Note: the PDK is modified. The flow below ran on ASAP7 with modified .lib files, in which the cells' delays, pin capacitances and power were randomly rescaled. The results are therefore not those of the original ASAP7. The other PDK files (.lef, .gds, wire RC) are unchanged.

`src/rtl/vga_pkg.sv`:
```
// Shared VGA timing constants and the clear-engine state encoding.
package vga_pkg;

  localparam int unsigned H_VISIBLE = 640;
  localparam int unsigned H_TOTAL   = 800;
  localparam int unsigned V_VISIBLE = 480;
  localparam int unsigned V_TOTAL   = 525;

  typedef enum logic {
    ST_IDLE  = 1'b0,
    ST_CLEAR = 1'b1
  } clr_state_e;

endpackage

```
`src/rtl/vga_scan_addr_gen.sv`:
```
// Two-pixel lookahead on the sync counters: decides whether this pclk is a
// scanout read slot and which framebuffer word that read targets.
module vga_scan_addr_gen
  import vga_pkg::*;
#(
  parameter int unsigned FB_W        = 160,
  parameter int unsigned SCALE_SHIFT = 2,
  parameter int unsigned ADDR_W      = 15
) (
  input  logic [9:0]        hcount,
  input  logic [9:0]        vcount,
  output logic              scan_slot,
  output logic [ADDR_W-1:0] scan_addr
);

  logic [9:0] h_sum;
  logic [9:0] h_la;
  logic [9:0] v_la;

  always_comb begin
    h_sum = hcount + 10'd2;
    if (h_sum >= 10'(H_TOTAL)) begin
      h_la = h_sum - 10'(H_TOTAL);
      v_la = (vcount == 10'(V_TOTAL - 1)) ? '0 : vcount + 10'd1;
    end else begin
      h_la = h_sum;
      v_la = vcount;
    end
    scan_slot = (h_la[SCALE_SHIFT-1:0] == '0) &&
                (h_la < 10'(H_VISIBLE)) &&
                (v_la < 10'(V_VISIBLE));
    // Constant multiply by FB_W; synthesis reduces it to shift-add.
    scan_addr = ADDR_W'(v_la >> SCALE_SHIFT) * ADDR_W'(FB_W) +
                ADDR_W'(h_la >> SCALE_SHIFT);
  end

endmodule

```
`src/rtl/vga_vram_scheduler.sv`:
```
// Single-port VRAM arbiter: scanout prefetch beats the clear engine, which
// beats the host write port. Also registers the scanout pixel.
module vga_vram_scheduler
  import vga_pkg::*;
#(
  parameter int unsigned FB_W        = 160,
  parameter int unsigned FB_H        = 120,
  parameter int unsigned SCALE_SHIFT = 2,
  parameter int unsigned ADDR_W      = 15,
  parameter int unsigned DATA_W      = 8
) (
  input  logic              pclk,
  input  logic              rst,
  input  logic [9:0]        hcount,
  input  logic [9:0]        vcount,
  input  logic              display,
  output logic [ADDR_W-1:0] mem_addr,
  output logic              mem_we,
  output logic [DATA_W-1:0] mem_wdata,
  input  logic [DATA_W-1:0] mem_rdata,
  output logic [DATA_W-1:0] rgb,
  input  logic              wr_valid,
  output logic              wr_ready,
  input  logic [ADDR_W-1:0] wr_addr,
  input  logic [DATA_W-1:0] wr_data,
  input  logic              clr_start,
  input  logic [DATA_W-1:0] clr_color,
  output logic              clr_busy
);

  localparam logic [ADDR_W-1:0] LAST_ADDR = ADDR_W'(FB_W * FB_H - 1);

  clr_state_e        state_q, state_d;
  logic [ADDR_W-1:0] clr_addr_q, clr_addr_d;
  logic [DATA_W-1:0] color_q, color_d;
  logic [DATA_W-1:0] pix_q, pix_d;
  logic              scan_d1_q, scan_d1_d;
  logic              scan_slot;
  logic [ADDR_W-1:0] scan_addr;

  vga_scan_addr_gen #(
    .FB_W        (FB_W),
    .SCALE_SHIFT (SCALE_SHIFT),
    .ADDR_W      (ADDR_W)
  ) u_scan (
    .hcount    (hcount),
    .vcount    (vcount),
    .scan_slot (scan_slot),
    .scan_addr (scan_addr)
  );

  always_ff @(posedge pclk or negedge rst) begin
    if (!rst) begin
      state_q    <= ST_IDLE;
      clr_addr_q <= '0;
      color_q    <= '0;
      pix_q      <= '0;
      scan_d1_q  <= 1'b0;
    end else begin
      state_q    <= state_d;
      clr_addr_q <= clr_addr_d;
      color_q    <= color_d;
      pix_q      <= pix_d;
      scan_d1_q  <= scan_d1_d;
    end
  end

  always_comb begin
    state_d    = state_q;
    clr_addr_d = clr_addr_q;
    color_d    = color_q;
    unique case (state_q)
      ST_IDLE: begin
        if (clr_start) begin
          state_d    = ST_CLEAR;
          clr_addr_d = '0;
          color_d    = clr_color;
        end
      end
      ST_CLEAR: begin
        if (!scan_slot) begin
          if (clr_addr_q == LAST_ADDR) begin
            state_d    = ST_IDLE;
            clr_addr_d = '0;
          end else begin
            clr_addr_d = clr_addr_q + ADDR_W'(1);
          end
        end
      end
      default: state_d = ST_IDLE;
    endcase
  end

  // Read data arrives the cycle after the slot; it is captured on the edge
  // entering the first pclk of the upscaled pixel.
  always_comb begin
    scan_d1_d = scan_slot;
    pix_d     = scan_d1_q ? mem_rdata : pix_q;
  end

  always_comb begin
    wr_ready  = rst && !scan_slot && (state_q == ST_IDLE);
    clr_busy  = (state_q == ST_CLEAR);
    rgb       = display ? pix_q : '0;
    mem_addr  = '0;
    mem_we    = 1'b0;
    mem_wdata = '0;
    if (scan_slot) begin
      mem_addr = scan_addr;
    end else if (state_q == ST_CLEAR) begin
      mem_addr  = clr_addr_q;
      mem_we    = 1'b1;
      mem_wdata = color_q;
    end else if (wr_valid && wr_ready) begin
      mem_addr  = wr_addr;
      mem_we    = 1'b1;
      mem_wdata = wr_data;
    end
  end

endmodule

```
`config.mk`:
```
export PLATFORM = asap7
export DESIGN_NAME = vga_vram_scheduler
export DESIGN_NICKNAME = d
export VERILOG_FILES = /design/src/rtl/vga_pkg.sv /design/src/rtl/vga_scan_addr_gen.sv /design/src/rtl/vga_vram_scheduler.sv
export SDC_FILE = /design/constraint.sdc
export NUM_CORES = 1
export LEC_CHECK = 0
export ABC_AREA = 1
export BC_NLDM_LIB_FILES = /design/modified/asap7sc7p5t_AO_RVT_FF_nldm_211120.lib /design/modified/asap7sc7p5t_INVBUF_RVT_FF_nldm_220122.lib /design/modified/asap7sc7p5t_OA_RVT_FF_nldm_211120.lib /design/modified/asap7sc7p5t_SIMPLE_RVT_FF_nldm_211120.lib /design/modified/asap7sc7p5t_SEQ_RVT_FF_nldm_220123.lib
export BUFFER_PORTS_ARGS = -buffer_cell BUFx3_ASAP7_75t_R
export CAP_MARGIN = 20
export CORE_UTILIZATION = 53
export CORNER = BC
export CTS_CLUSTER_SIZE = 25
export DETAILED_ROUTE_END_ITERATION = 6
export HOLD_SLACK_MARGIN = 6.0
export PLACE_DENSITY = 0.8
export RECOVER_POWER = 50
export SYNTH_ARGS = -nofsm -noshare
export SYNTH_HDL_FRONTEND = slang
export SYNTH_SLANG_ARGS = --single-unit
```
`constraint.sdc`:
```
# times in ps, capacitances in fF
create_clock -name pclk -period 440 [get_ports pclk]
set_clock_uncertainty 10 [all_clocks]
set_input_delay 22 -clock pclk [delete_from_list [all_inputs] [get_ports pclk]]
set_output_delay 22 -clock pclk [all_outputs]
set_load 1 [all_outputs]
```
`asap7_excerpts/config.mk`:
```
# From asap7/config.mk (excerpt)
# The design's config.mk overrides what is set with ?=.
export DONT_USE_CELLS          = *x1p*_ASAP7* *xp*_ASAP7*
export DONT_USE_CELLS          += SDF* ICG*
export PLACE_DENSITY ?= 0.60
export MIN_ROUTING_LAYER       ?= M2
export MIN_CLK_ROUTING_LAYER   ?= M4
export MAX_ROUTING_LAYER       ?= M7
```
`asap7_excerpts/tech.lef`:
```
# From asap7/lef/asap7_tech_1x_201209.lef (excerpt)
LAYER M1
  TYPE ROUTING ;
  DIRECTION VERTICAL ;
  PITCH 0.036 ;
  WIDTH 0.018 ;
END M1
LAYER M2
  TYPE ROUTING ;
  DIRECTION HORIZONTAL ;
  WIDTH 0.018 ;
  PITCH 0.045 0.036 ;
END M2
LAYER M3
  TYPE ROUTING ;
  DIRECTION VERTICAL ;
  PITCH 0.036 ;
  WIDTH 0.018 ;
END M3
LAYER M4
  TYPE ROUTING ;
  DIRECTION HORIZONTAL ;
  PITCH 0.048 ;
  WIDTH 0.024 ;
END M4
LAYER M5
  TYPE ROUTING ;
  DIRECTION VERTICAL ;
  PITCH 0.048 ;
  WIDTH 0.024 ;
END M5
LAYER M6
  TYPE ROUTING ;
  DIRECTION HORIZONTAL ;
  PITCH 0.064 ;
  WIDTH 0.032 ;
END M6
LAYER M7
  TYPE ROUTING ;
  DIRECTION VERTICAL ;
  PITCH 0.064 ;
  WIDTH 0.032 ;
  TYPE ROUTING ;
  DIRECTION VERTICAL ;
END M7
# From asap7/lef/asap7sc7p5t_28_R_1x_220121a.lef (excerpt)
SITE asap7sc7p5t
  CLASS CORE ;
  SIZE 0.054 BY 0.270 ;
END asap7sc7p5t
```
`asap7_excerpts/setRC.tcl`:
```
# From asap7/setRC.tcl (excerpt)
# kohm/um and fF/um, for estimates until the routed wires are extracted.
set_layer_rc -layer M2 -resistance 4.62311E-02 -capacitance 1.84542E-01
set_layer_rc -layer M3 -resistance 3.63251E-02 -capacitance 1.53955E-01
set_layer_rc -layer M4 -resistance 2.03083E-02 -capacitance 1.89434E-01
set_layer_rc -layer M5 -resistance 1.93005E-02 -capacitance 1.71593E-01
set_layer_rc -layer M6 -resistance 1.18619E-02 -capacitance 1.76146E-01
set_layer_rc -layer M7 -resistance 1.25311E-02 -capacitance 1.47030E-01
set_wire_rc -signal -resistance 3.23151E-02 -capacitance 1.73323E-01
set_wire_rc -clock -resistance 5.13971E-02 -capacitance 1.44549E-01
```
`asap7_excerpts/modified/cells.lib`:
```
/* modified .lib (not the original values) */
/* An excerpt, not the whole library; the values are the modified ones that the flow read. Cells:
   for some kinds of gate, the type with the most total area after synthesis of run 1. Some cells of
   the worst setup path after synthesis of run 1 are included. Delay tables are given for some arcs
   of that path, cut to the rows and columns near its slews and loads. The other tables are samples,
   cut to their first index points. Units and nominal conditions, the same in each file, are given
   once. Everything else is left out. */
/* /design/modified/asap7sc7p5t_AO_RVT_FF_nldm_211120.lib (modified) */
library (asap7sc7p5t_AO_RVT_FF_nldm_211120) {
  delay_model : table_lookup;
  capacitive_load_unit (1,ff);
  leakage_power_unit : "1pW";
  time_unit : "1ps";
  voltage_unit : "1V";
  nom_voltage : 0.77;
  lu_table_template (delay_template_7x7_x1) {
    variable_1 : input_net_transition;
    variable_2 : total_output_net_capacitance;
  }
  cell (AO21x1_ASAP7_75t_R) {
    area : 0.08748;
    leakage_power () {
      value : 52.4897;
    }
    pin (Y) {
      direction : output;
      function : "(A1 * A2) + (B)";
      max_capacitance : 46.08;
      timing () {
        related_pin : "A1";
        timing_sense : positive_unate;
        timing_type : combinational;
        cell_rise (delay_template_7x7_x1) {
          index_1 ("5, 10, 20");
          index_2 ("0.72, 1.44, 2.88");
          values ( \
            "16.7355, 19.8228, 25.3527", \
            "17.9271, 21.0195, 26.542", \
            "19.9001, 23.049, 28.6303" \
          );
        }
      }
    }
    pin (A1) {
      direction : input;
      capacitance : 0.613808;
      rise_capacitance : 0.613808;
      fall_capacitance : 0.605481;
    }
    pin (A2) {
      direction : input;
      capacitance : 0.627831;
      rise_capacitance : 0.627831;
      fall_capacitance : 0.627661;
    }
    pin (B) {
      direction : input;
      capacitance : 0.628118;
      rise_capacitance : 0.62055;
      fall_capacitance : 0.628118;
    }
  }
}
/* /design/modified/asap7sc7p5t_INVBUF_RVT_FF_nldm_220122.lib (modified) */
library (asap7sc7p5t_INVBUF_RVT_FF_nldm_211120) {
  lu_table_template (delay_template_7x7_x1) {
    variable_1 : input_net_transition;
    variable_2 : total_output_net_capacitance;
  }
  cell (BUFx2_ASAP7_75t_R) {
    area : 0.0729;
    leakage_power () {
      value : 62.6246;
    }
    pin (Y) {
      direction : output;
      function : "A";
      max_capacitance : 92.16;
      timing () {
        related_pin : "A";
        timing_sense : positive_unate;
        timing_type : combinational;
        cell_rise (delay_template_7x7_x1) {
          index_1 ("5, 10, 20");
          index_2 ("1.44, 2.88");
          values ( \
            "17.8379, 21.0527", \
            "19.9812, 23.1878", \
            "23.7797, 26.9663" \
          );
        }
      }
    }
    pin (A) {
      direction : input;
      capacitance : 0.594353;
      rise_capacitance : 0.594353;
      fall_capacitance : 0.594007;
    }
  }
  cell (INVx1_ASAP7_75t_R) {
    area : 0.04374;
    leakage_power () {
      value : 39.7918;
    }
    pin (Y) {
      direction : output;
      function : "!A";
      max_capacitance : 46.08;
    }
    pin (A) {
      direction : input;
      capacitance : 0.60167;
      rise_capacitance : 0.601637;
      fall_capacitance : 0.60167;
    }
  }
  cell (INVx4_ASAP7_75t_R) {
    area : 0.08748;
    pin (Y) {
      direction : output;
      function : "!A";
      max_capacitance : 184.32;
      timing () {
        related_pin : "A";
        timing_sense : negative_unate;
        timing_type : combinational;
        cell_fall (delay_template_7x7_x1) {
          index_1 ("10, 20");
          index_2 ("2.88, 5.76, 11.52");
          values ( \
            "8.11272, 11.1978, 16.1453", \
            "10.196, 14.2205, 20.4203" \
          );
        }
      }
    }
    pin (A) {
      direction : input;
      capacitance : 2.2821;
      rise_capacitance : 2.2821;
      fall_capacitance : 2.27886;
    }
  }
}
/* /design/modified/asap7sc7p5t_OA_RVT_FF_nldm_211120.lib (modified) */
library (asap7sc7p5t_OA_RVT_FF_nldm_211120) {
  lu_table_template (delay_template_7x7_x1) {
    variable_1 : input_net_transition;
    variable_2 : total_output_net_capacitance;
  }
  cell (OAI21x1_ASAP7_75t_R) {
    area : 0.11664;
    leakage_power () {
      value : 62.2707;
    }
    pin (Y) {
      direction : output;
      function : "(!A1 * !A2) + (!B)";
      max_capacitance : 46.08;
      timing () {
        related_pin : "A2";
        timing_sense : negative_unate;
        timing_type : combinational;
        cell_rise (delay_template_7x7_x1) {
          index_1 ("5, 10, 20");
          index_2 ("0.72, 1.44");
          values ( \
            "11.0526, 13.7756", \
            "12.7556, 15.5172", \
            "15.4023, 18.5568" \
          );
        }
      }
    }
    pin (A1) {
      direction : input;
      capacitance : 1.04094;
      rise_capacitance : 1.04094;
      fall_capacitance : 1.02893;
    }
    pin (A2) {
      direction : input;
      capacitance : 0.906293;
      rise_capacitance : 0.905192;
      fall_capacitance : 0.906293;
    }
    pin (B) {
      direction : input;
      capacitance : 1.15827;
      rise_capacitance : 1.15775;
      fall_capacitance : 1.15827;
    }
  }
}
/* /design/modified/asap7sc7p5t_SIMPLE_RVT_FF_nldm_211120.lib (modified) */
library (asap7sc7p5t_SIMPLE_RVT_FF_nldm_250407) {
  lu_table_template (delay_template_7x7) {
    variable_1 : input_net_transition;
    variable_2 : total_output_net_capacitance;
  }
  power_lut_template (power_template_7x7) {
    variable_1 : input_transition_time;
    variable_2 : total_output_net_capacitance;
  }
  cell (AND3x1_ASAP7_75t_R) {
    area : 0.08748;
    cell_leakage_power : 41.9135;
    leakage_power () {
      value : 41.9135;
    }
    pin (Y) {
      direction : output;
      function : "(A * B * C)";
      max_capacitance : 46.08;
      timing () {
        related_pin : "A";
        timing_sense : positive_unate;
        timing_type : combinational;
        cell_rise (delay_template_7x7) {
          index_1 ("5, 10, 20");
          index_2 ("0.72, 1.44");
          values ( \
            "14.431, 16.7764", \
            "15.5814, 17.9138", \
            "17.8619, 20.2065" \
          );
        }
      }
    }
    pin (A) {
      direction : input;
      capacitance : 0.816653;
      rise_capacitance : 0.815527;
      fall_capacitance : 0.816653;
    }
    pin (B) {
      direction : input;
      capacitance : 0.765559;
      rise_capacitance : 0.765559;
      fall_capacitance : 0.751595;
    }
    pin (C) {
      direction : input;
      capacitance : 0.806771;
      rise_capacitance : 0.806771;
      fall_capacitance : 0.791848;
    }
  }
  cell (FAx1_ASAP7_75t_R) {
    area : 0.20412;
    cell_leakage_power : 151.247;
    leakage_power () {
      value : 151.247;
    }
    pin (CON) {
      direction : output;
      function : "(!A * !B) + (!A * !CI) + (!B * !CI)";
      max_capacitance : 46.08;
    }
    pin (SN) {
      direction : output;
      function : "(A * B * !CI) + (A * !B * CI) + (!A * B * CI) + (!A * !B * !CI)";
      max_capacitance : 46.08;
      timing () {
        related_pin : "A";
        timing_sense : non_unate;
        timing_type : combinational;
        cell_rise (delay_template_7x7) {
          index_1 ("20, 40");
          index_2 ("2.88, 5.76");
          values ( \
            "58.7745, 95.9693", \
            "62.5816, 100.112" \
          );
        }
      }
    }
    pin (A) {
      direction : input;
      capacitance : 2.02285;
      rise_capacitance : 2.02285;
      fall_capacitance : 2.02099;
    }
    pin (B) {
      direction : input;
      capacitance : 2.21956;
      rise_capacitance : 2.21632;
      fall_capacitance : 2.21956;
    }
    pin (CI) {
      direction : input;
      capacitance : 1.63478;
      rise_capacitance : 1.63255;
      fall_capacitance : 1.63478;
    }
  }
  cell (NAND2x1_ASAP7_75t_R) {
    area : 0.08748;
    cell_leakage_power : 54.7671;
    leakage_power () {
      value : 54.7671;
    }
    pin (Y) {
      direction : output;
      function : "(!A) + (!B)";
      max_capacitance : 46.08;
      internal_power () {
        related_pin : "B";
        rise_power (power_template_7x7) {
          index_1 ("5, 10, 20");
          index_2 ("0.72, 1.44");
          values ( \
            "0.264172, 0.288825", \
            "0.24094, 0.26233", \
            "0.232727, 0.245523" \
          );
        }
      }
    }
    pin (A) {
      direction : input;
      capacitance : 1.25162;
      rise_capacitance : 1.25162;
      fall_capacitance : 1.21256;
    }
    pin (B) {
      direction : input;
      capacitance : 1.25344;
      rise_capacitance : 1.25157;
      fall_capacitance : 1.25344;
    }
  }
  cell (NAND2x2_ASAP7_75t_R) {
    area : 0.1458;
    pin (Y) {
      direction : output;
      function : "(!A) + (!B)";
      max_capacitance : 92.16;
      timing () {
        related_pin : "A";
        timing_sense : negative_unate;
        timing_type : combinational;
        cell_rise (delay_template_7x7) {
          index_1 ("5, 10, 20, 40");
          index_2 ("1.44, 2.88, 5.76, 11.52");
          values ( \
            "7.70223, 9.71987, 13.6363, 21.3366", \
            "9.34862, 11.3785, 15.3199, 23.0438", \
            "12.2252, 14.6549, 18.7669, 26.515", \
            "16.3774, 19.5022, 24.8643, 33.517" \
          );
        }
      }
    }
    pin (A) {
      direction : input;
      capacitance : 2.43494;
      rise_capacitance : 2.43494;
      fall_capacitance : 2.36198;
    }
    pin (B) {
      direction : input;
      capacitance : 2.57724;
      rise_capacitance : 2.57282;
      fall_capacitance : 2.57724;
    }
  }
  cell (NOR2x1_ASAP7_75t_R) {
    area : 0.08748;
    cell_leakage_power : 36.6983;
    leakage_power () {
      value : 36.6983;
    }
    pin (Y) {
      direction : output;
      function : "(!A * !B)";
      max_capacitance : 46.08;
    }
    pin (A) {
      direction : input;
      capacitance : 1.12212;
      rise_capacitance : 1.08433;
      fall_capacitance : 1.12212;
    }
    pin (B) {
      direction : input;
      capacitance : 1.13732;
      rise_capacitance : 1.13732;
      fall_capacitance : 1.1353;
    }
  }
  cell (NOR2x2_ASAP7_75t_R) {
    area : 0.1458;
    pin (Y) {
      direction : output;
      function : "(!A * !B)";
      max_capacitance : 92.16;
      timing () {
        related_pin : "B";
        timing_sense : negative_unate;
        timing_type : combinational;
        cell_rise (delay_template_7x7) {
          index_1 ("10, 20");
          index_2 ("2.88, 5.76, 11.52, 23.04");
          values ( \
            "9.67531, 13.5381, 21.1148, 36.1306", \
            "12.1585, 16.7054, 24.3208, 39.3645" \
          );
        }
      }
    }
    pin (A) {
      direction : input;
      capacitance : 2.17156;
      rise_capacitance : 2.09994;
      fall_capacitance : 2.17156;
    }
    pin (B) {
      direction : input;
      capacitance : 2.29338;
      rise_capacitance : 2.29338;
      fall_capacitance : 2.28903;
    }
  }
  cell (OR2x2_ASAP7_75t_R) {
    area : 0.08748;
    cell_leakage_power : 84.3712;
    leakage_power () {
      value : 84.3712;
    }
    pin (Y) {
      direction : output;
      function : "(A) + (B)";
      max_capacitance : 92.16;
      timing () {
        related_pin : "A";
        timing_sense : positive_unate;
        timing_type : combinational;
        cell_rise (delay_template_7x7) {
          index_1 ("5, 10, 20");
          index_2 ("1.44, 2.88, 5.76");
          values ( \
            "19.4258, 22.629, 28.2759", \
            "21.5484, 24.7433, 30.4006", \
            "25.5488, 28.7436, 34.386" \
          );
        }
      }
    }
    pin (A) {
      direction : input;
      capacitance : 0.700425;
      rise_capacitance : 0.685043;
      fall_capacitance : 0.700425;
    }
    pin (B) {
      direction : input;
      capacitance : 0.697891;
      rise_capacitance : 0.697891;
      fall_capacitance : 0.697195;
    }
  }
  cell (TIEHIx1_ASAP7_75t_R) {
    area : 0.04374;
    cell_leakage_power : 0.709174;
    leakage_power () {
      value : 0.709174;
    }
    pin (H) {
      direction : output;
      function : "1";
    }
  }
  cell (XOR2x2_ASAP7_75t_R) {
    area : 0.16038;
    cell_leakage_power : 198.727;
    leakage_power () {
      value : 198.727;
    }
    pin (Y) {
      direction : output;
      function : "(A * !B) + (!A * B)";
      max_capacitance : 92.16;
      timing () {
        related_pin : "A";
        timing_sense : non_unate;
        timing_type : combinational;
        cell_rise (delay_template_7x7) {
          index_1 ("5, 10, 20");
          index_2 ("2.88, 5.76");
          values ( \
            "22.705, 26.5953", \
            "24.0057, 27.8952", \
            "26.2635, 30.1554" \
          );
        }
      }
      internal_power () {
        related_pin : "B";
        rise_power (power_template_7x7) {
          index_1 ("5, 10");
          index_2 ("1.44, 2.88, 5.76");
          values ( \
            "1.08954, 1.10092, 1.11969", \
            "1.07922, 1.0929, 1.10776" \
          );
        }
      }
    }
    pin (A) {
      direction : input;
      capacitance : 1.15516;
      rise_capacitance : 1.06571;
      fall_capacitance : 1.15516;
    }
    pin (B) {
      direction : input;
      capacitance : 1.25482;
      rise_capacitance : 1.25482;
      fall_capacitance : 1.24723;
    }
  }
}
/* /design/modified/asap7sc7p5t_SEQ_RVT_FF_nldm_220123.lib (modified) */
library (asap7sc7p5t_SEQ_RVT_FF_nldm_220123) {
  lu_table_template (delay_template_7x7) {
    variable_1 : input_net_transition;
    variable_2 : total_output_net_capacitance;
  }
  power_lut_template (passive_power_template_7x1) {
    variable_1 : input_transition_time;
  }
  cell (DFFASRHQNx1_ASAP7_75t_R) {
    area : 0.37908;
    leakage_power () {
      value : 213.552;
    }
    pin (QN) {
      direction : output;
      function : "IQN";
      max_capacitance : 46.08;
      timing () {
        related_pin : "CLK";
        timing_sense : non_unate;
        timing_type : rising_edge;
        cell_rise (delay_template_7x7) {
          index_1 ("5, 10, 20");
          index_2 ("0.72, 1.44");
          values ( \
            "35.8356, 39.2615", \
            "37.3052, 40.741", \
            "39.9318, 43.3679" \
          );
        }
      }
    }
    pin (CLK) {
      direction : input;
      capacitance : 0.52831;
      rise_capacitance : 0.52831;
      fall_capacitance : 0.528106;
      internal_power () {
        when : "(!D * !RESETN * !SETN * !QN)";
        rise_power (passive_power_template_7x1) {
          index_1 ("5, 10");
          values ( \
            "0.264255, 0.260431" \
          );
        }
      }
    }
    pin (D) {
      direction : input;
      capacitance : 0.6546;
      rise_capacitance : 0.6546;
      fall_capacitance : 0.651537;
    }
    pin (RESETN) {
      direction : input;
      capacitance : 0.843054;
      rise_capacitance : 0.843054;
      fall_capacitance : 0.840318;
    }
    pin (SETN) {
      direction : input;
      capacitance : 1.22268;
      rise_capacitance : 1.22022;
      fall_capacitance : 1.22268;
    }
    ff (IQN,IQNN) {
      clear : "!SETN";
      clocked_on : "CLK";
      next_state : "!D";
      preset : "!RESETN";
    }
  }
}
```
Results with the modified .lib:
======== Word-level counts from Yosys, hierarchy flattened ========
Cells that the tools add are included.
cells by class
  bitwise gates (word level) .............. 1
  equal/unequal tests ..................... 4
  $add $sub $neg .......................... 5
  magnitude comparators ................... 3
  reductions and logical operators ........ 9
  multipliers ............................. 1
  muxes and demuxes ....................... 21
operators with widths
  kind                                                         count
  2-to-1 mux 15 bit                                            6
  2-to-1 mux 8 bit                                             4
  2-to-1 mux 10 bit                                            3
  case mux 15 bit (2 select lines)                             1
  adder 15 x 1 -> 15 bit, second input constant                1
  adder 15 x 8 -> 15 bit                                       1
  equality test 15 bit, second input constant                  1
  adder 10 x 1 -> 10 bit, second input constant                1
  adder 10 x 2 -> 10 bit, second input constant                1
  equality test 10 bit, second input constant                  1
  greater-or-equal comparator 10 bit, second input constant    1
  less-than comparator 10 bit, second input constant           1
  less-than comparator 10 x 9 -> 1 bit, second input constant  1
  multiplier 8 x 3 -> 10 bit, second input constant            1
  subtractor 10 bit, second input constant                     1
  2-to-1 mux 1 bit                                             6
  logical AND 1 bit                                            5
  inequality test 2 bit, second input constant                 2
  AND reduction 2 bit                                          2
  zero test 2 bit                                              1
  case mux 1 bit (2 select lines)                              1
  zero test 1 bit                                              1
  inverter 1 bit                                               1
storage, ports and cells
  logic and storage cells ................. 49
  bits of input ports ..................... 64
  output and inout port bits .............. 34
  flip-flop bits (word level) ............. 33

======== Depth between registers and ports, before layout ========
Gate-level depths: netlist of run 1.
  depth after elaboration ................. 13
  depth in mapped cells ................... 21
  depth with buffers taken out ............ 21

======== Modules after synthesis ========
From an unflattened synthesis of run 1, not the netlist that was laid out.
second synthesis, totals
  cells, all modules ...................... 404
  area, all modules ....................... 50.943 µm²
modules (own cells, without submodules)
  module              area an instance (µm²)  instances  seq. area each (µm²)  cells each
  vga_vram_scheduler  31.668                  1          12.510                236
  vga_scan_addr_gen   19.275                  1          0.000                 168

======== Least setup slack after synthesis of run 1 ========
Ideal clock, no wire load.
  path type ............................... in2out
  start point ............................. input hcount[1]
  end point ............................... output mem_addr[13]
  stages .................................. 19
  buffers on the path ..................... 0
  data required time ...................... 408.0 ps
  setup slack ............................. 8.9 ps
  arrival time ............................ 399.1 ps
  cell sequence ........................... NAND2x2 -> NOR2x2 -> XOR2x2 -> INVx4 -> NAND2x2 -> NOR2x2 -> NOR2x2 -> NAND2x1 -> XOR2x2 -> INVx1 -> FAx1 -> INVx1 -> NAND3x1 -> NAND2x1 -> NOR2x1 -> XOR2x2 -> NOR2x1 -> XNOR2x2 -> OAI21x1
on the way
  cells in the longest elaborated chain, start to end .. 13
  elaborated cells on any way between the ends .. 19
  classes of those cells .................. add/sub: 3; mul: 1; order compare: 3; mux: 5; reduce/logical: 7
RTL lines
  item                                                             line                       RTL
  from (decl)                                                      vga_vram_scheduler.sv:14   input logic [9:0] hcount,
  adder 10 x 2 -> 10 bit (*)                                       vga_scan_addr_gen.sv:21    h_sum = hcount + 10'd2;
  branches (longest 11 deep; another with adder 15 x 8 -> 15 bit)  --
  2-to-1 mux 15 bit (*)                                            vga_vram_scheduler.sv:108  if (scan_slot) begin
  to (decl)                                                        vga_vram_scheduler.sv:17   output logic [ADDR_W-1:0] mem_addr,
Mark *: on every way between the ends.

======== Worst setup path after layout of run 1 ========
Ends and elaborated chain as after synthesis.

======== Use of the excerpt's cells after synthesis of run 1 ========
instances and area
  library cell                   count  area of all instances (µm²)
  DFFASRHQNx1                    33     12.510
  XOR2x2                         31     4.972
  NAND2x1                        38     3.324
  AO21x1                         35     3.062
  NOR2x1                         32     2.799
  AND3x1                         27     2.362
  INVx1                          51     2.231
  NAND2x2                        12     1.750
  OAI21x1                        14     1.633
  NOR2x2                         6      0.875
  FAx1                           4      0.816
  BUFx2                          9      0.656
  INVx4                          3      0.262
  OR2x2                          1      0.087
  TIEHIx1                        1      0.044
  types not in the excerpt (20)  87     11.212
  all cells                      384    48.595

======== Cell delays on the worst setup path before layout of run 1 ========
Ideal clock, no wire load.
start of the path
  path type ............................... in2out
  input arrival ........................... 22.0 ps
arcs
  library cell  pins   transitions  input slew (ps)  fanout  load capacitance (fF)  arc delay (ps)  output arrival (ps)
  NAND2x2       A->Y   fall->rise   0.0              4       5.37                   11.4            33.4
  NOR2x2        A->Y   rise->fall   20.7             3       5.20                   16.5            49.9
  XOR2x2        A->Y   fall->rise   19.9             3       4.62                   28.6            78.5
  INVx4         A->Y   rise->fall   15.8             2       3.15                   9.7             88.2
  NAND2x2       A->Y   fall->rise   11.2             2       2.84                   11.7            99.9
  NOR2x2        B->Y   rise->fall   14.4             3       5.24                   13.5            113.4
  NOR2x2        B->Y   fall->rise   19.1             8       10.80                  23.1            136.4
  NAND2x1       B->Y   rise->fall   36.5             1       1.16                   10.6            147.1
  XOR2x2        A->Y   fall->rise   14.1             5       5.73                   28.8            175.9
  INVx1         A->Y   rise->fall   18.6             1       2.02                   16.4            192.3
  FAx1          A->SN  fall->rise   20.4             3       3.20                   63.0            255.3
  INVx1         A->Y   rise->fall   71.4             2       2.65                   31.1            286.3
  NAND3x1       C->Y   fall->rise   39.7             1       1.25                   23.2            309.5
  NAND2x1       B->Y   rise->fall   24.2             1       1.12                   9.3             318.8
  NOR2x1        A->Y   fall->rise   12.1             2       1.97                   12.0            330.8
  XOR2x2        A->Y   rise->fall   19.6             2       2.20                   21.5            352.3
  NOR2x1        B->Y   fall->rise   9.1              2       2.25                   11.4            363.7
  XNOR2x2       B->Y   rise->fall   17.4             1       0.91                   22.8            386.6
  OAI21x1       A2->Y  fall->rise   6.3              1       1.00                   12.6            399.1
end of the path
  arrival time ............................ 399.1 ps
  data required time ...................... 408.0 ps
  setup slack ............................. 8.9 ps

Results with the modified .lib:
==> results.yml, run 1 <==
clock_tree:
  cts_tree: "built"
  path_clk_slew_ps: 36
  root_buffer: "BUFx2"
  cts.sinks: 33
  cts-htree-levels: 2
  cts_made_buffers: 5
  clock_latency_ps: 57
  clk_path_buf_depth: 2
setup_path:
  crit_start: "hcount[1]"
  endpoint: "mem_addr[13]"
  end_kind: "output pin"
  reg2regPathDepth: 11
  crit_fanout: 3
  r2r_setup_slack_ps: 121
  crit_type: "in2out"
  r2r-end: "clr_addr_q[14]$_DFFE_PN0P_"
  startpoint_type: "primary input"
  worstPathArrival_ps: 401
  slowest_stage: "FAx1"
  cp_data_required_time_ps: 408
  path_cells: "BUFx12f > NAND2x2 > NOR2x2 > AND2x2 > XOR2x2 > INVx4 > NAND2x2 > BUFx6f > AOI21x1 > NOR2x1 > AND2x2 > FAx1 > INVx1 > NAND3x1 > NAND2x1 > NOR2x1 > XOR2x2 > NOR2x2 > XNOR2x2 > OAI21x1 > BUFx3"
  r2r-start: "clr_addr_q[0]$_DFFE_PN0P_"
  crit_path_max_incr_delay_ps: 40
synth:
  synth.most_common_cell: "INVx1"
  ys_types: 35
  synthTopCellsByCount: "INVx1, NAND2x1, AO21x1"
  ys_async_sr_fraction_pct: 100
  ys_seq_area_share_pct: 25.7
  syn_area_um2: 48.6
  synth_ff_type: "DFFASRHQNx1"
  netlist_instances: 384
  yosysTopAreaCell: "DFFASRHQNx1"
  synth_area_leaders: "DFFASRHQNx1, XOR2x2, NAND2x1"
  ys_warn_count: 1
  yosysTopAreaCellShare_pct: 25.7
  ys_ff_latch: 33
  avgSynthCellArea_um2: 0.127
place:
  hpwlAfterDp_um: 824
  place_inst: 582
  port_buffers: 97
  gp_congestion: 0.562
drt:
  routed_wl_um: 1070
  drc_errors: 0
  drtPass1Iterations: 4
  ant_nets: 0
  post_drt_wl_per_cell_um: 1.65
  vias_per_cell: 6.31
  drt_iter0_drc: 68
  num_vias: 4070
grt:
  grt_overflow_total: 0
  grt_pass1_wl_um: 1740
  grtUsageTotal_pct: 9.77
  grt_max_degree: 34
  grt_pass1_vias: 4082
power:
  netSwitchingFraction_pct: 40.3
  vdd_drop_max_mv: 2.79
  p_sw_w: 0.000182
  clockPowerShare_pct: 19.3
  seqPwrFrac_pct: 21.6
  power_density_nw_per_um2: 6890
  p_int_w: 0.000269
  comb_power_share_pct: 59.1
  leakage_nw: 36.0
  p_total_w: 0.000451
sta:
  post-route-period-util_pct: 98.4
  finalSetupTns_ps: 0
  slew_headroom_pct: 51.0
  period_needed_ps: 433
  hold_viol: 0
  maxSlewViolCount: 0
  max_freq_mhz: 2310
  tightest_slew_ps: 157
  rsz0062_at_grt: "true"
  setup_viol: 0
worst_hold_path:
  min_path_type: "in2reg"
  min-delay-start: "mem_rdata[4]"
floorplanning:
  coreArea_um2: 89.8
  rows: 35
  start_util_pct: 54.1
  die_y_um: 11.6
  die_area_um2: 134
  io_pins: 98
  fp.dieW_um: 11.6
job:
  maxCapViolCount: 0
run_status:
  outcome: "complete, no violations"
cells_and_area:
  n_antenna_cell: 0
  stdcell_count: 645
  syn2layout_area_growth_pct: 34.7
  fillers: 478
  fin_nets: 642
  final_util_pct: 72.9
  layout-drive-gt1-share_pct: 46.1
-- repair_timing --
item	CTS	global route
hold endpoints to repair	49	4
gates resized for setup	1	14
setup endpoints to repair	7	11
hold buffers	44	4
pin swaps	10	26
setup buffers	5	2
-- metal layers --
layer  wire length [µm]  up-vias  track usage [%]
M6                    0        0                0
M3                  598      237             23.0
M5                   79        0             4.37
M4                   66       87             1.81
M1                    -     1603                -
M2                  323     2143             17.9
M7                    0        -                0
-- flip-flops by register name (all words and copies together) (netlist names) --
| signal | flops |
|---|---|
| clr_addr_q | 15 |
| clr_busy | 1 |
| color_q | 8 |
| pix_q | 8 |
| scan_d1_q | 1 |
-- cells by family (layout without fill, tap and decap cells) --
group	Yosys count	in the layout	share of synthesized area, %
AOI/OAI and AO/OA	94	94	20.8
xor gates and xnor gates	40	40	13.2
adders and majority gates	4	4	1.68
buffers and inverters	72	231	9.27
DFF	33	33	25.7
other	1	33	0.0900
and+or+nand+nor	140	140	29.2
-- area by class of cell --
type / instances / area [µm²] / share of cell area, %
multi-input cells: 278 / 31.7 / 48.3
clock inverters: 2 / 0.146 / 0.223
repair buffers: 167 / 14.2 / 21.6
clock buffers: 6 / 0.685 / 1.05
well taps: 70 / 2.04 / 3.12
tie cells: 33 / 1.44 / 2.20
flip-flops and latches: 33 / 12.5 / 19.1
inverters: 56 / 2.84 / 4.34
-- critical path, delay by kind of cell --
family / cells / cell delay [ps]
adder cells (fa/ha/maj): 1 / 40
AO/OA/AOI/OAI: 2 / 23
XOR/XNOR: 3 / 71
buffers and inverters: 5 / 95
AND/OR/NAND/NOR: 10 / 145
-- per-stage QoR --
step,hold slack [ps],setup WS (ps),area [µm²]
5_1_grt,6.81,-8.63,65.5
3_3_place_gp,34.8,-0.275,60.1
4_1_cts,6.05,0.427,64.6
6_report,7.45,7.00,65.5
3_5_place_dp,34.7,-8.63,60.1
2_1_floorplan,-4.40,8.88,50.0
-- worst min-delay path by stage --
stage	endpoint	slack (ps)	cells past startpoint
floorplan	clr_addr_q[0]$_DFFE_PN0P_	-4	0
global placement	pix_q[6]$_DFFE_PN0P_	35	2
detailed placement	pix_q[5]$_DFFE_PN0P_	35	2
CTS	pix_q[2]$_DFFE_PN0P_	6	4
global route	pix_q[4]$_DFFE_PN0P_	7	4
finish	pix_q[4]$_DFFE_PN0P_	7	4
-- cells in the final DEF (no fill, tap or decap), types with 2 or more instances in the layout --
cell         synthesis  layout
OAI21x1             14      14
BUFx4f               2       2
INVx2                0       3
DFFASRHQNx1         33      33
AND3x1              27      27
NAND2x1             38      37
INVx3                0       2
OA21x2               6       6
AOI22x1              7       7
AO32x1              15      15
AND4x1               4       4
NOR2x1              32      31
XNOR2x2              9       9
AND2x2               9       9
BUFx2                9      60
TIEHIx1              1      33
XOR2x2              31      31
NOR3x1               6       6
INVx4                3       2
BUFx3                2     107
NAND3x1              2       2
FAx1                 4       4
BUFx6f               0       2
AO21x1              35      35
INVx8                1       2
AO22x1               8       8
AOI21x1              5       5
NAND2x2             12      13
AO21x2               4       4
NOR2x2               6       7
INVx1               51      48
-- power groups by stage --
stage | clock (W) | combinational [W] | sequential, W
after floorplan | 0 | 0.000183 | 0.0000979
after global placement | 0 | 0.000248 | 0.0000991
after detailed placement | 0 | 0.000252 | 0.0000989
after CTS | 0.0000871 | 0.000263 | 0.0000973
after global routing | 0.0000905 | 0.000277 | 0.0000983
final | 0.0000870 | 0.000267 | 0.0000973
(Power assumes the default switching activity.)
==> run 2, diff against run 1 <==
Settings changed: ABC_AREA 1 to 0, CORE_UTILIZATION 53 to 50, PLACE_DENSITY 0.8 to 0.76, SYNTH_HIERARCHICAL set to 1, SYNTH_MINIMUM_KEEP_SIZE set to 0.
Results with the modified .lib:
==> run 2 against run 1 <==
The run now ends with negative setup slack unresolved. Worst setup slack worse by 69 ps. Global-route usage up 1.0 points. Area after synthesis up 11%. Total power up 1.6%. Combinational power up 5%. First-iteration DRC count up 43%. Routed wire length up 29%. Worst hold slack better by 1.2 ps. Non-clock buffer count up 68.
==> results.yml, run 2 <==
sta:
  setup_viol: 5
  maxSlewViolCount: 0
  period_needed_ps: 502
  slew_headroom_pct: 45.4
  post-route-period-util_pct: 114
  hold_ws_ps: 8.65
  hold_viol: 0
  setup_slack_ps: -62.1
  tightest_slew_ps: 175
  max_freq_mhz: 1990
  rsz0062_at_grt: "true"
synth:
  syn_area_um2: 54.0
  ys_types: 49
  synth_ff_type: "DFFASRHQNx1"
  synth.most_common_cell: "INVx1"
  ys_warn_count: 33
  yosysTopAreaCell: "DFFASRHQNx1"
  netlist_instances: 440
  avgSynthCellArea_um2: 0.123
  synthTopCellsByCount: "INVx1, AND2x2, AO21x1"
  synth_area_leaders: "DFFASRHQNx1, OA21x2, XNOR2x2"
  ys_ff_latch: 33
  yosysTopAreaCellShare_pct: 23.2
  ys_async_sr_fraction_pct: 100
  ys_seq_area_share_pct: 23.2
grt:
  grt_pass1_wl_um: 2180
  grtUsagem2_pct: 25.2
  grtUsageTotal_pct: 10.8
  grt_overflow_total: 0
  m3_usage_pct: 22.6
  use_m4_pct: 2.18
  grt_max_degree: 34
  top_usage_layer: "M2"
  grt_pass1_vias: 4722
setup_path:
  startpoint_type: "primary input"
  crit_path_frequent_cell: "OA21x2"
  crit_path_max_incr_delay_ps: 42
  slowest_stage: "AO221x2"
  end_kind: "output pin"
  cp_num_buf_inv: 3
  path_cells: "BUFx6f > OR4x1 > OR3x1 > OA21x2 > OA21x2 > OAI21x1 > NAND2x1 > AND2x2 > FAx1 > INVx1 > OA221x2 > AO221x2 > OR3x1 > OA21x2 > OA21x2 > XNOR2x1 > OA21x2 > BUFx3"
  cp_data_required_time_ps: 408
  crit_fanout: 4
  crit_family: "compound AO/OA/AOI/OAI gates"
  worstPathArrival_ps: 470
  r2r_setup_slack_ps: 142
  crit_type: "in2out"
drt:
  routed_wl_um: 1380
  vias_per_cell: 6.80
  post_drt_wl_per_cell_um: 1.80
  num_vias: 5195
  ant_nets: 0
  drc_errors: 0
  drt_iter0_drc: 97
  drtPass1Iterations: 5
clock_tree:
  cts_tree: "built"
  clk_path_buf_depth: 2
  root_buffer: "BUFx2"
  path_clk_slew_ps: 32
  cts-htree-levels: 2
  cts_made_buffers: 5
  clock_latency_ps: 56
  cts.sinks: 33
job:
  maxCapViolCount: 0
power:
  comb_power_share_pct: 61.1
  p_sw_w: 0.000175
  seqPwrFrac_pct: 23.8
  leakage_nw: 40.0
  p_total_w: 0.000458
  netSwitchingFraction_pct: 38.2
  power_density_nw_per_um2: 5970
  p_int_w: 0.000283
  clockPowerShare_pct: 15.1
  vdd_drop_max_mv: 2.87
cells_and_area:
  fin_nets: 754
  n_antenna_cell: 0
  largest-register: "clr_addr_q"
  layout-drive-gt1-share_pct: 57.8
  largest_reg_flops: 15
  syn2layout_area_growth_pct: 42.3
  final_common_cell: "BUFx3"
  layout_common_cells: "BUFx3, BUFx2, INVx1"
  top_regs: "clr_addr_q: 15 flops, color_q: 8 flops, pix_q: 8 flops"
floorplanning:
  coreArea_um2: 106
  die_y_um: 12.4
  rows: 38
  start_util_pct: 51.0
  fp.dieW_um: 12.4
  io_pins: 98
  die_area_um2: 154
run_status:
  outcome: "finished, violations left"
  violations: "negative setup slack"
place:
  gp_congestion: 0.538
  hpwlAfterDp_um: 1060
  port_buffers: 97
worst_hold_path:
  min_path_type: "in2reg"
[run 2: changes by cell type after synthesis, moves of 13 or more]
cell     change
AND2x2      +28
NOR2x1      -20
XOR2x2      -26
AO221x1     +14
OR3x1       +13
OA21x2      +30
NAND2x1     -22
XNOR2x2     +13
[run 2: worst paths after layout]
path                                      startpoint                         end  cells past startpoint
setup / recovery                           vcount[8]                mem_addr[14]                     18
min in group asynchronous                        rst   clr_addr_q[4]$_DFFE_PN0P_                      3
hold / removal                          mem_rdata[3]        pix_q[3]$_DFFE_PN0P_                      4
max in group asynchronous                        rst        pix_q[3]$_DFFE_PN0P_                      3
hold reg to reg            clr_addr_q[4]$_DFFE_PN0P_   clr_addr_q[4]$_DFFE_PN0P_                      2
setup reg to reg                  clr_busy$_DFF_PN0_  clr_addr_q[13]$_DFFE_PN0P_                      5
[run 2: worst reg2reg max path, stage by stage, from the launching register on]
cell         delay, ps
DFFASRHQNx1         83
OR4x2               70
OR4x2               53
OR3x1               37
INVx1               12
AO21x1              20
[run 2: repair_timing]
action | 4_1_cts | 5_1_grt
hold buffers | 44 | 2
setup buffers | 7 | 2
resized for setup | 18 | 4
setup endpoints to repair | 5 | 17
pin swaps | 18 | 5
endpoints found under the hold margin | 51 | 2
[run 2: power groups by stage]
stage / combinational (W) / clock, W / sequential [W]
final: 0.000280 / 0.0000691 / 0.000109
after global routing: 0.000291 / 0.0000724 / 0.000110
after CTS: 0.000277 / 0.0000690 / 0.000109
after detailed placement: 0.000261 / 0 / 0.000111
after global placement: 0.000258 / 0 / 0.000110
after floorplan: 0.000171 / 0 / 0.000108
[run 2: metrics by stage]
stage          utilization, %  setup TNS (ps)  std cells  setup WS [ps]  cell area [µm²]
3_3_place_gp             67.3            -211        702          -62.6             71.3
5_1_grt                  72.6            -256        764          -74.5             76.8
4_1_cts                  72.1            -180        760          -60.7             76.3
6_report                 72.6            -191        764          -62.1             76.8
2_1_floorplan               -            -169        472          -69.8             55.8
3_5_place_dp             67.3            -239        702          -71.0             71.3
[run 2: cell type report]
class	count	area, µm²
fill	562	29.0
inverter	55	2.45
timing repair buffer	235	20.7
clock inverter	1	0.0875
tie	33	1.44
tap	76	2.22
multi-input combinational	324	36.9
sequential	33	12.5
clock buffer	7	0.554
[run 2: cells by family after synthesis]
family	count (synthesis)	share of synthesized area (%)
simple gates	152	26.8
compound gates	138	30.5
buf+inv	82	9.26
flops	33	23.2
xor+xnor	28	8.34
fa+ha+maj	6	1.86
other cells	1	0.0810
[run 2: routing by layer]
metal	routed length [µm]	vias to the layer above
M7	0	-
M6	0	0
M5	32	0
M4	161	39
M3	700	344
M2	483	2782
M1	-	2030
==> run 3, diff against run 2 <==
Settings changed: SYNTH_HIERARCHICAL 1 to not set, SYNTH_MINIMUM_KEEP_SIZE 0 to not set.
Clock period 440 ps to 560 ps, I/O delays scaled along.
Results with the modified .lib:
==> run 3 against run 2 <==
The flow now finishes without violations. Register-to-register slack got worse by 9 ps. Routed wire length fell by 19%. Via count fell by 18%. Area after synthesis fell by 8.2%. Die area fell by 6.9%. Sequential cell count did not move. Count of clock-buffer cells in the layout did not move. Non-clock buffer count fell by 97. First-iteration DRC count rose by 53%. Critical path depth fell by 4. Clock power fell by 22%. Largest cell class unchanged.
==> results.yml, run 3 <==
cells_and_area:
  largest-register: "clr_addr_q"
  top_regs: "clr_addr_q: 15 flops, color_q: 8 flops, pix_q: 8 flops"
  syn2layout_area_growth_pct: 25.1
  fin_nets: 619
  n_antenna_cell: 0
  final_util_pct: 64.5
  final_common_cell: "BUFx3"
  layout_common_cells: "BUFx3, INVx1, BUFx2"
  largest_reg_flops: 15
  layout-drive-gt1-share_pct: 45.1
power:
  netSwitchingFraction_pct: 40.2
  clockPowerShare_pct: 18.5
  seqPwrFrac_pct: 26.7
  comb_power_share_pct: 54.9
  p_sw_w: 0.000116
  leakage_nw: 31.0
  power_density_nw_per_um2: 4680
  vdd_drop_max_mv: 1.85
  p_int_w: 0.000174
setup_path:
  end_kind: "output pin"
  worstPathArrival_ps: 467
  cp_num_buf_inv: 2
  crit_fanout: 8
  crit_type: "in2out"
  startpoint_type: "primary input"
  crit_family: "compound AO/OA/AOI/OAI gates"
  crit_path_max_incr_delay_ps: 54
  crit_path_frequent_cell: "BUFx3"
  path_cells: "BUFx3 > AND4x1 > OAI21x1 > OR3x1 > OA211x2 > OR2x6 > FAx1 > MAJx2 > AO32x1 > XNOR2x2 > NAND3x1 > XOR2x2 > AO222x2 > BUFx3"
  cp_data_required_time_ps: 522
  slowest_stage: "OA211x2"
clock_tree:
  cts_setup_buffers: 0
  cts_tree: "built"
  path_clk_slew_ps: 33
  clk_path_buf_depth: 2
  cts-htree-levels: 2
  root_buffer: "BUFx2"
  cts.sinks: 33
  cts_resized: 0
  clock_latency_ps: 55
  holdBufCountCts: 40
  cts_made_buffers: 5
place:
  gp_congestion: 0.545
  hpwlAfterDp_um: 867
  port_buffers: 97
floorplanning:
  rows: 36
  coreArea_um2: 96.1
  fp.dieW_um: 12.0
  io_pins: 98
  die_y_um: 12.0
  start_util_pct: 51.6
  die_area_um2: 143
drt:
  post_drt_wl_per_cell_um: 1.79
  ant_nets: 0
  drc_errors: 0
  routed_wl_um: 1120
  num_vias: 4240
  vias_per_cell: 6.79
  drtPass1Iterations: 4
  drt_iter0_drc: 148
synth:
  ys_seq_area_share_pct: 25.2
  ys_warn_count: 1
  netlist_instances: 405
  synth_area_leaders: "DFFASRHQNx1, AO21x1, XNOR2x2"
  synthTopCellsByCount: "INVx1, AO21x1, DFFASRHQNx1"
  yosysTopAreaCell: "DFFASRHQNx1"
  syn_area_um2: 49.6
  ys_ff_latch: 33
  avgSynthCellArea_um2: 0.122
  synth_ff_type: "DFFASRHQNx1"
  synth.most_common_cell: "INVx1"
  ys_async_sr_fraction_pct: 100
  ys_types: 43
  yosysTopAreaCellShare_pct: 25.2
sta:
  rsz0062_at_grt: "false"
  setup_viol: 0
  post-route-period-util_pct: 90.3
  finalSetupTns_ps: 0
  slew_headroom_pct: 48.7
  hold_viol: 0
  max_freq_mhz: 1980
  tightest_slew_ps: 164
  period_needed_ps: 505
  maxSlewViolCount: 0
grt:
  grt_overflow_total: 0
  grt_pass1_wl_um: 1810
  grtUsageTotal_pct: 9.66
  grt_pass1_vias: 4160
  grt_max_degree: 34
run_status:
  outcome: "complete, no violations"
worst_hold_path:
  min_path_type: "in2reg"
job:
  maxCapViolCount: 0
## run 3: cell count changes after synthesis, sizes merged, moves of 4 or more
cell,previous run,this run
XNOR2,23,16
AOI211,1,7
AO211,5,0
OA21,36,17
AO222,1,5
AO32,11,15
BUF,27,31
AND2,37,28
AO221,17,10
## run 3: cell type report
class,instances,area [µm²]
fill,562,34.1
tap,72,2.10
sequential,33,12.5
timing repair buffer,138,11.4
multi-input combinational,282,31.3
clock inverter,1,0.0875
tie,33,1.44
inverter,58,2.60
clock buffer,7,0.554
## run 3: worst paths after layout
path	startpoint	slack [ps]	end	depth (start not counted)
setup / recovery	hcount[2]	55	mem_addr[13]	14
hold / removal	mem_rdata[2]	14	pix_q[2]$_DFFE_PN0P_	4
setup reg to reg	clr_addr_q[1]$_DFFE_PN0P_	133	clr_addr_q[14]$_DFFE_PN0P_	9
hold reg to reg	clr_addr_q[14]$_DFFE_PN0P_	30	clr_addr_q[14]$_DFFE_PN0P_	1
max in group asynchronous	rst	466	scan_d1_q$_DFF_PN0_	3
min in group asynchronous	rst	31	color_q[0]$_DFFE_PN0P_	3
## run 3: kinds of logic (layout without fill, tap and decap cells)
group / Yosys count / count (layout) / share of synthesized area (%)
AOI/OAI and AO/OA: 115 / 115 / 27.2
adders and majority gates: 6 / 6 / 2.18
DFF: 33 / 33 / 25.2
and+or+nand+nor: 137 / 137 / 26.1
xor gates and xnor gates: 24 / 24 / 7.77
buffers and inverters: 89 / 204 / 11.4
other: 1 / 33 / 0.0883
## run 3: tightest hold or removal path, delay by kind of cell
kind / cells / cell delay [ps]
AOI/OAI and AO/OA: 1 / 19
buffers and inverters: 3 / 48
## run 3: stage by stage
step                      hold slack (ps)  instance area, µm²  worst slack [ps]  instances  total power, W
after floorplan                      1.60                51.0              98.6        437        0.000192
after global placement               29.8                58.6              61.9        576        0.000232
after detailed placement             30.8                58.6              56.4        576        0.000233
after CTS                            13.3                62.1              55.7        624        0.000291
after global routing                 13.1                62.0              42.2        624        0.000300
final                                14.0                62.0              54.5        624        0.000290
## run 3: metal layers
metal  wire length [µm]  up-vias  global-route usage [%]
M7                    0        -                       0
M6                    0        0                       0
M5                   82        0                    3.57
M4                   89       80                    1.93
M3                  590      257                    21.9
M2                  357     2236                    19.3
M1                    -     1667                       -
## run 3: power by group through the flow
stage / clock network [W] / logic, W / registers (W)
global placement: 0 / 0.000153 / 0.0000786
floorplan: 0 / 0.000115 / 0.0000768
CTS: 0.0000539 / 0.000160 / 0.0000771
detailed placement: 0 / 0.000155 / 0.0000785
global route: 0.0000558 / 0.000166 / 0.0000782
finish: 0.0000536 / 0.000159 / 0.0000773
